[src/rtl/id_ex_pipe_reg.sv]
// id_ex_pipe_reg: ID/EX pipeline register with valid tracking, stall hold, flush/load-use bubbles and a saturating bubble counter
module id_ex_pipe_reg #(
    parameter int DATA_W     = 32,
    parameter int REG_AW     = 5,
    parameter int WB_W       = 2,
    parameter int MEM_W      = 3,
    parameter int EX_W       = 4,
    parameter int MEM_RD_BIT = 0,
    parameter int CNT_W      = 16
) (
    input  logic              clk_i,
    input  logic              rst_i,
    input  logic              valid_i,
    input  logic [WB_W-1:0]   wb_i,
    input  logic [MEM_W-1:0]  mem_i,
    input  logic [EX_W-1:0]   ex_i,
    input  logic [DATA_W-1:0] pc_i,
    input  logic [DATA_W-1:0] rsdata_i,
    input  logic [DATA_W-1:0] rtdata_i,
    input  logic [DATA_W-1:0] imm_i,
    input  logic [REG_AW-1:0] rsaddr_i,
    input  logic [REG_AW-1:0] rtaddr_i,
    input  logic [REG_AW-1:0] rdaddr_i,
    input  logic              uses_rt_i,
    input  logic              flush_i,
    input  logic              stall_i,
    output logic              valid_o,
    output logic [WB_W-1:0]   wb_o,
    output logic [MEM_W-1:0]  mem_o,
    output logic [EX_W-1:0]   ex_o,
    output logic [DATA_W-1:0] pc_o,
    output logic [DATA_W-1:0] rsdata_o,
    output logic [DATA_W-1:0] rtdata_o,
    output logic [DATA_W-1:0] imm_o,
    output logic [REG_AW-1:0] rsaddr_o,
    output logic [REG_AW-1:0] rtaddr_o,
    output logic [REG_AW-1:0] rdaddr_o,
    output logic              hazard_o,
    output logic [CNT_W-1:0]  bubble_cnt_o
);
    logic raw_hz;
    logic bubble;
    logic cnt_sat;

    // A load in EX whose destination feeds a source of the decode instruction; r0 never hazards
    assign raw_hz = valid_o & mem_o[MEM_RD_BIT] & (rtaddr_o != '0) & valid_i &
                    ((rsaddr_i == rtaddr_o) | (uses_rt_i & (rtaddr_i == rtaddr_o)));
    assign hazard_o = raw_hz & ~flush_i;
    assign bubble   = flush_i | hazard_o;
    assign cnt_sat  = &bubble_cnt_o;

    always_ff @(posedge clk_i or posedge rst_i) begin
        if (rst_i) begin
            valid_o      <= 1'b0;
            wb_o         <= '0;
            mem_o        <= '0;
            ex_o         <= '0;
            pc_o         <= '0;
            rsdata_o     <= '0;
            rtdata_o     <= '0;
            imm_o        <= '0;
            rsaddr_o     <= '0;
            rtaddr_o     <= '0;
            rdaddr_o     <= '0;
            bubble_cnt_o <= '0;
        end else if (!stall_i) begin
            if (bubble) begin
                // Data and address fields keep their old contents; only control is squashed
                valid_o      <= 1'b0;
                wb_o         <= '0;
                mem_o        <= '0;
                ex_o         <= '0;
                bubble_cnt_o <= cnt_sat ? bubble_cnt_o : bubble_cnt_o + CNT_W'(1);
            end else begin
                valid_o  <= valid_i;
                wb_o     <= valid_i ? wb_i : '0;
                mem_o    <= valid_i ? mem_i : '0;
                ex_o     <= valid_i ? ex_i : '0;
                pc_o     <= pc_i;
                rsdata_o <= rsdata_i;
                rtdata_o <= rtdata_i;
                imm_o    <= imm_i;
                rsaddr_o <= rsaddr_i;
                rtaddr_o <= rtaddr_i;
                rdaddr_o <= rdaddr_i;
            end
        end
    end
endmodule
[config.mk]
export PLATFORM = ihp-sg13g2
export DESIGN_NAME = id_ex_pipe_reg
export DESIGN_NICKNAME = d
export VERILOG_FILES = /design/src/rtl/id_ex_pipe_reg.sv
export SDC_FILE = /design/constraint.sdc
export NUM_CORES = 1
export LEC_CHECK = 0
export BUFFER_PORTS_ARGS = -buffer_cell sg13g2_buf_2
export CORE_ASPECT_RATIO = 0.9
export CORE_MARGIN = 24
export CORE_UTILIZATION = 52
export DETAILED_ROUTE_END_ITERATION = 16
export PLACE_DENSITY = 0.87
export RECOVER_POWER = 50
export REMOVE_ABC_BUFFERS = 1
export SYNTH_ARGS = -nofsm -noshare
export SYNTH_HDL_FRONTEND = slang
export SYNTH_SLANG_ARGS = --single-unit
[constraint.sdc]
create_clock -name clk_i -period 9.3 [get_ports clk_i]
set_clock_uncertainty 0.1 [all_clocks]
set_input_delay 0.93 -clock clk_i [delete_from_list [all_inputs] [get_ports clk_i]]
set_output_delay 0.93 -clock clk_i [all_outputs]
set_load 0.03 [all_outputs]
# [Word-level counts from Yosys, hierarchy flattened]
# Index checks and enable logic that the tools add are counted.
[totals] regBits=169 inputBits=158 out_inout_bits=170 elab_cells=38
[classes] addsub=1 n_eq_ne=2 mux=7 bitwise=12 reduce_logical=4
[op_table] op="$add A16 B1 Y16 const B" n=1
[op_table] op="$reduce_and A16 Y1" n=1
[op_table] op="$eq A5 B5 Y1" n=2
[op_table] op="$mux W4" n=2
[op_table] op="$and A1 B1 Y1" n=6
[op_table] op="$mux W3" n=2
[op_table] op="$reduce_bool A5 Y1" n=1
[op_table] op="$mux W2" n=2
[op_table] op="$not A1 Y1" n=4
[op_table] op="$reduce_and A3 Y1" n=1
[op_table] op="$or A1 B1 Y1" n=2
[op_table] op="$reduce_and A2 Y1" n=1
[op_table] op="$mux W1" n=1

# [Longest topological paths before layout]
# Gate-level depths: netlist of the first run.
[logic_depth] word_depth=8 depth_mapped=9 mapped_depth_nobuf=6

# [Least setup slack after synthesis of the first run]
# No wires, ideal clock.
[synth_timing] path_type="input-to-output" from="input rtaddr_i[3]" to="output hazard_o" arrival_time_ns=1.476 required_time_ns=8.270 setup_slack_ns=6.794 stages=4 n_path_buf=0 path_cell_list="xor2_1 > nor4_2 > a22oi_1 > nor2_1"
[synth_via] elab_chain_cells=5
[synth_rtl] element="start, declared" line_no="22" rtl="input logic [REG_AW-1:0] rtaddr_i,"
[synth_rtl] element="$eq A5 B5 Y1" line_no="47" rtl="((rsaddr_i == rtaddr_o) | (uses_rt_i & (rtaddr_i == rtaddr_o)));"
[synth_rtl] element="$and A1 B1 Y1" line_no="47"
[synth_rtl] element="$or A1 B1 Y1" line_no="47"
[synth_rtl] element="$and A1 B1 Y1" line_no="46" rtl="assign raw_hz = valid_o & mem_o[MEM_RD_BIT] & (rtaddr_o != '0) & valid_i &"
[synth_rtl] element="$and A1 B1 Y1" line_no="48" rtl="assign hazard_o = raw_hz & ~flush_i;"
[synth_rtl] element="end, declared" line_no="38" rtl="output logic hazard_o,"
# No other way between the ends.

# [Final worst setup path of the first run]
[layout_timing] from="input rsaddr_i[2]" to="register pc_o[20]"
[layout_via] elab_chain_cells=7
[layout_rtl] element="start, declared" line_no="21" rtl="input logic [REG_AW-1:0] rsaddr_i,"
[layout_rtl] element="$eq A5 B5 Y1" line_no="47"
[layout_rtl] element="$or A1 B1 Y1" line_no="47"
[layout_rtl] element="$and A1 B1 Y1" line_no="46"
[layout_rtl] element="$and A1 B1 Y1" line_no="48"
[layout_rtl] element="$or A1 B1 Y1" line_no="49" rtl="assign bubble = flush_i | hazard_o;"
[layout_rtl] element="$not A1 Y1 (no source line)"
[layout_rtl] element="$reduce_and A2 Y1 (no source line)"
[layout_rtl] element="end signal, assigned" line_no="79" rtl="pc_o <= pc_i;"
[layout_rtl] element="end, declared" line_no="31" rtl="output logic [DATA_W-1:0] pc_o,"
# No other way between the ends.
# A chain may end at the register's enable or synchronous reset.

==> summary.txt, run 1 <==
Clocking
  • Clock buffer depth: 3
  • Clock latency on the worst-skew pair: approximately 0.37 ns
  • Clock buffers created by TritonCTS: 49
  • Number of gates resized after CTS: 0
  • CTS sink count: about 170
  • Root Buffer Master: buf_8
  • Clock-pin slew on the worst setup and hold paths: approximately 0.030 ns
  • CTS tree: done
  • Post-CTS setup buffers: 0
  • Clock H-tree levels: 5
  • CTS Hold Bufs: 0

GRT
  • Vias in the first global route: 5,495
  • Total congestion overflow: 0
  • GRT Util Overall: 0.100
  • Largest net degree at the start of global routing: 17
  • Initial antenna violation count: 0
  • First-pass GRT wire length: 45,400 um

Final layout
  • N_diodes: 0
  • Sequential Area: just over 0.008 sq mm
  • Post-Route Utilization: 0.711
  • Multi-input gate area: 0.00367 sq mm
  • Fillers: approximately 1,000
  • Ratio of cells with drive above 1 in the final layout: 0.240
  • Final nets: 1,009
  • Synthesis-to-finish area growth: 33.9%
  • Commonest non-fill, non-tap cells in the layout: buf_1, dfrbpq_1, buf_2
  • Final Non-Filler Cells: ~860
  • Commonest non-fill, non-tap cell in the layout: buf_1

STA
  • Slew Limit Fails: 0
  • Max transition margin: 0.868
  • Final setup violating endpoints: 0
  • Pins over their fanout limit: 1
  • Final Critical Period: 2.88 ns
  • Worst-Margin Slew: approximately 0.33 ns
  • Fmax: around 350 MHz
  • TNS Setup: 0 ns
  • Final Hold Fails: 0
  • Final worst-path cycle share: 0.310
  • RSZ-0062 raised after global routing: false

Worst setup path
  • Startpoint class of the critical path: primary input
  • Crit-path cells: buf_1 > xor2_1 > nor2_1 > a22oi_1 > o21ai_1 > nor2_1 > buf_1 > buf_1 > buf_1 > buf_1 > mux2_1
  • CP max FO: 8
  • Critical Path Slowest Stage Cell: nor2_1
  • Worst stage delay on the critical path: 0.31 ns
  • Most used cell, CP: buf_1
  • Critical path type: in -> reg
  • Critical Path RT: between 9 and 10 ns
  • Crit-path leading delay family: buffers and inverters
  • Setup crit end kind: flop
  • Buf/Inv on CP: 5
  • Worst Path Arrival: 3.03 ns

Place
  • DP HPWL: about 26,000 um
  • Placed Cells: 800
  • Placer Congestion: 0.645
  • Port bufs: about 330

Floorplan
  • Die area: around 0.041 sq mm
  • Die Height: 194 um
  • Core area: approximately 0.023 sq mm
  • Initial Util: 0.531
  • Well Taps: 0
  • I/O pin count: roughly 330
  • Std cell rows: 38
  • Die W: between 200 and 250 um

Logic synthesis
  • Syn Area/Cell: ~28 sq um
  • Largest area contributor in the netlist: dfrbpq_1
  • Synthesized cell area: between 0.01 and 0.015 sq mm
  • Synth Register Bits: between 150 and 200
  • Netlist cell types: 25
  • Yosys warnings: 1
  • Largest cells by area after synthesis: dfrbpq_1, mux2_1, buf_8, xnor2_1, nand2_1
  • Top cell type's share of synthesized area: 0.669
  • Cell count after synthesis: between 400 and 500
  • Seq/Total Area, Yosys: 0.669

Power and ir drop
  • Peak supply drop: ~1.4 mV
  • Power consumption: 2180 uW
  • Pwr Density: ~130 mW/mm^2
  • Leakage: 0.557 uW

Worst hold path
  • Worst min-delay path class: reg -> reg

Detailed routing
  • Drt via density: 5.81
  • Starting DRT DRC Count: between 200 and 250
  • Post-Route WL: about 31,000 um
  • DRC viols: 0
  • Via Count: 4,989
  • Antenna Nets Post-Route: 0
  • Drt wl/cell: 36.5 um
  • 1st-pass router iterations: 4

Status
  • Failing checks: max-fanout violations
  • Status: finished, violations left

Run
  • Number of max-cap violations: 0
==> Yosys cell counts <==
cell type	instances
a21oi_1	2
nor3_1	3
inv_1	4
xor2_1	9
or4_1	1
buf_1	3
nor2_1	6
a21o_1	1
o21ai_1	12
and2_1	4
dfrbpq_1	169
nor4_2	1
nand2b_1	2
buf_8	14
buf_2	4
xnor2_1	13
nand4_1	9
buf_4	1
and4_1	3
a22oi_1	1
nand3_1	6
nand2_1	22
mux2_1	145
and3_1	4
nor2_2	1
==> metal layers <==
layer,routed length (um),GRT usage,share of wire,up-vias
Metal5,0,0,0,-
Metal3,14400,0.164,0.46,101
Metal2,16300,0.242,0.52,2368
Metal4,687,0.00232,0.022,0
Metal1,-,-,-,2520
==> worst paths after layout <==
| check | from | endpoint | slack (ns) | depth (start not counted) |
|---|---|---|---|---|
| setup / recovery | rsaddr_i[2] | pc_o[20] | 6.42 | 11 |
| min in group asynchronous | rst_i | imm_o[29] | 0.81 | 2 |
| hold reg to reg | wb_o[0] | wb_o[0] | 0.19 | 2 |
| max in group asynchronous | rst_i | imm_o[22] | 6.92 | 8 |
| hold / removal | wb_o[0] | wb_o[0] | 0.19 | 2 |
| setup reg to reg | rtaddr_o[2] | pc_o[20] | 6.77 | 9 |
==> through the flow <==
stage / cell area, sq um / setup WS [ns] / hold WS, ns
6_report: 16600 / 6.42 / 0.193
5_1_grt: 16600 / 6.24 / 0.211
4_1_cts: 16900 / 6.58 / 0.193
3_5_place_dp: 15300 / 6.20 / 0.184
3_3_place_gp: 15300 / 6.27 / 0.181
2_1_floorplan: 12000 / 4.95 / 0.254
==> registers in the layout, indices dropped and copies added, names as in the netlist <==
signal        count
rdaddr_o          5
bubble_cnt_o     16
rtaddr_o          5
pc_o             32
imm_o            32
mem_o             3
valid_o           1
rsdata_o         32
ex_o              4
wb_o              2
rsaddr_o          5
rtdata_o         32
==> kinds of logic (layout without fill, tap and decap cells) <==
group | count (synthesis) | count (layout) | share of synthesized area
buf+inv | 26 | 444 | 0.0343
mux | 145 | 145 | 0.212
xor+xnor | 22 | 22 | 0.0258
compound gates | 16 | 16 | 0.0122
flops | 169 | 169 | 0.669
simple gates | 62 | 62 | 0.0467
==> layout make-up <==
cell class | instances | share of cell area
multi-input combinational | 245 | 0.221
sequential | 169 | 0.499
clock buffer | 49 | 0.0907
clock inverter | 9 | 0.00296
timing repair buffer | 382 | 0.184
inverter | 4 | 0.00131
==> worst register-to-register path, stage delays in order, from the launching register on <==
cell and delay (ns):
dfrbpq_1 0.23, or4_1 0.23, o21ai_1 0.12, o21ai_1 0.16
nor2_1 0.31, buf_1 0.31, buf_1 0.26, buf_1 0.23
buf_1 0.25, mux2_1 0.21
==> report_power, final <==
part | switching [uW] | internal, uW
Combinational | 180 | 110
Sequential | 44.3 | 1100
Clock | 235 | 513
Total | 460 | 1720
(Power assumes the default switching activity.)
==> run 2: changes to the inputs <==
Settings changed: CORE_UTILIZATION 52 to 48, PLACE_DENSITY 0.87 to 0.81.
Clock period 9.3 ns to 2.8 ns, I/O delays scaled along.
==> run 2 against run 1 <==
Net effect: clock-buffer cell count is the same; cell area grew 14%; non-clock buffer count grew 144; the run still ends with max-fanout violations unresolved; first-iteration DRC count grew 90%; critical path depth is the same; hold slack lost 0.18 ns; setup slack lost 5.8 ns; register-to-register slack lost 6.1 ns; via count grew 19%; clock power grew to 3.4 times the previous value.
==> summary.txt, run 2 (same netlist as run 1, synthesis figures left out) <==
Floorplan
  • Initial Util: 0.497 (was 0.531)
  • Well Taps: 0 (unchanged)
  • Std cell rows: 39 (was 38)
  • Die Height: 200 um (was 194 um)
  • Die area: 0.0435 sq mm (was 0.0410 sq mm)
  • Core area: 0.0249 sq mm (was 0.0233 sq mm)
  • I/O pin count: 328 (unchanged)
  • Die W: 217 um (was 211 um)

STA
  • Pins over their fanout limit: 1 (unchanged)
  • Final worst-path cycle share: 0.764
  • Max transition margin: 0.883 (was 0.868)
  • Final Hold Fails: 0 (unchanged)
  • Final Critical Period: roughly 2.1 ns
  • Worst-Margin Slew: 0.293 ns (was 0.330 ns)
  • RSZ-0062 raised after global routing: false (unchanged)
  • Slew Limit Fails: 0 (unchanged)
  • Final setup violating endpoints: 0 (unchanged)
  • Fmax: between 400 and 500 MHz

Detailed routing
  • Antenna Nets Post-Route: 0 (unchanged)
  • Metal2 WL: 20,900 um (was 16,300 um)
  • Starting DRT DRC Count: 453 (was 238)
  • Drt via density: 5.91 (was 5.81)
  • Drt wl/cell: 38.2 um (was 36.5 um)
  • Via Count: 5,921 (was 4,989)
  • 1st-pass router iterations: 4 (unchanged)
  • Metal4 Wirelength: 1110 um (was 687 um)
  • Post-Route WL: 38,300 um (was 31,400 um)
  • DRC viols: 0 (unchanged)
  • Metal3 WL post-DR: 16,300 um (was 14,400 um)

Worst setup path
  • Setup crit end kind: flop (unchanged)
  • Worst Path Arrival: 2.28 ns (was 3.03 ns)
  • Reg2Reg Launch Point: rtaddr_o[0] (was rtaddr_o[2])
  • CP max FO: 7 (was 8)
  • Critical Path RT: 2.94 ns (was 9.45 ns)
  • Startpoint class of the critical path: primary input (unchanged)
  • Critical path type: in -> reg (unchanged)
  • Crit path from: rtaddr_i[3] (was rsaddr_i[2])

Final layout
  • Post-Route Utilization: 0.759 (was 0.711)
  • Synthesis-to-finish area growth: 52.7% (was 33.9%)
  • Commonest non-fill, non-tap cells in the layout: buf_1, buf_2, dfrbpq_1 (was buf_1, dfrbpq_1, buf_2)
  • Final nets: 1,153 (was 1,009)
  • Commonest non-fill, non-tap cell in the layout: buf_1 (unchanged)
  • Final Non-Filler Cells: 1,002 (was 858)
  • Ratio of cells with drive above 1 in the final layout: 0.222 (was 0.240)
  • N_diodes: 0 (unchanged)

Place
  • DP HPWL: 26,000 um (was 25,700 um)
  • Port bufs: 327 (unchanged)
  • Placer Congestion: 0.612 (was 0.645)
  • Placed Cells: 807 (was 800)

Clocking
  • Root Buffer Master: buf_8 (unchanged)
  • CTS sink count: 169 (unchanged)
  • Clock latency on the worst-skew pair: 0.37 ns (about the same)
  • Clock buffer depth: 3 (unchanged)
  • Clock buffers created by TritonCTS: 49 (unchanged)
  • Clock-pin slew on the worst setup and hold paths: 0.03 ns (about the same)
  • CTS tree: done (unchanged)
  • Clock H-tree levels: 5 (unchanged)
  • Number of gates resized after CTS: 0 (unchanged)

Status
  • Status: finished, violations left (unchanged)
  • Failing checks: max-fanout violations (unchanged)

Power and ir drop
  • Sw power: 1630 uW (was 460 uW)
  • Sequential group share of total power: 0.511 (was 0.524)
  • Internal Power: 5830 uW (was 1720 uW)
  • Logic pwr share: 0.152 (was 0.133)
  • Clock power frac: 0.337 (was 0.343)
  • Peak supply drop: 17.9 mV (was 1.38 mV)
  • Leakage: 0.580 uW (was 0.557 uW)
  • Pwr Density: 395 mW/mm^2 (was 132 mW/mm^2)
  • Switching Fraction: 0.218 (was 0.211)

Worst hold path
  • Hold_sp: valid_i (was wb_o[0])
  • Worst min-delay path class: in -> reg (was reg -> reg)

GRT
  • Largest net degree at the start of global routing: 17 (unchanged)
  • Vias in the first global route: 6,311 (was 5,495)
  • Initial antenna violation count: 0 (unchanged)
  • GRT Util Overall: 0.112 (was 0.100)
  • Total congestion overflow: 0 (unchanged)
  • First-pass GRT wire length: 53,200 um (was 45,400 um)

Run
  • Number of max-cap violations: 0 (unchanged)
[run 2: worst paths after layout]
kind | end | slack [ns] | cells past startpoint
hold / removal | wb_o[1] | 0.01 | 3
hold reg to reg | wb_o[1] | 0.19 | 2
min in group asynchronous | imm_o[18] | 0.24 | 2
max in group asynchronous | pc_o[30] | 1.52 | 5
setup reg to reg | rtdata_o[14] | 0.71 | 9
setup / recovery | rtdata_o[14] | 0.66 | 11
[run 2: routing by layer]
layer,vias up,part of all wire,track usage
Metal1,2810,-,-
Metal2,2951,0.54,0.285
Metal3,158,0.43,0.174
Metal4,2,0.029,0.00185
Metal5,-,0.000052,0
[run 2: critical path: stages]
cell and delay (ns):
dlygate4sd3_1 0.35, buf_2 0.08, xor2_1 0.12, nor4_2 0.07, a22oi_1 0.12, o21ai_1 0.17
nor2_2 0.22, buf_1 0.23, buf_1 0.20, buf_1 0.22, mux2_1 0.22
[run 2: power by group through the flow]
| stage | combinational (uW) | sequential, uW | clock, uW |
|---|---|---|---|
| floorplan | 313 | 4140 | 0 |
| global placement | 1040 | 3810 | 0 |
| detailed placement | 1050 | 3820 | 0 |
| CTS | 1160 | 3800 | 2510 |
| global route | 1190 | 3840 | 2630 |
| finish | 1130 | 3820 | 2510 |
[run 2: metrics by stage]
step                power [uW]  setup TNS, ns  worst slack (ns)  hold slack [ns]  cell area, sq um
floorplan                 4450        -246.66            -0.978            0.254             12000
global placement          4850              0             0.708            0.180             15400
detailed placement        4870              0             0.664            0.185             15400
CTS                       7470              0             0.713         0.000113             18900
global route              7660              0             0.530         -0.00721             18900
finish                    7460              0             0.662           0.0149             18900
[run 2: cell type report]
type,instances,area [sq um]
inverter,4,21.8
clock buffer,49,1500
timing repair buffer,526,5370
multi-input combinational,245,3680
sequential,169,8280
clock inverter,9,49.0
fill,906,6000
[run 2: what timing repair did]
item                      CTS  global route
setup buffers               0             0
hold endpoints to repair  122            15
hold buffers              122            15
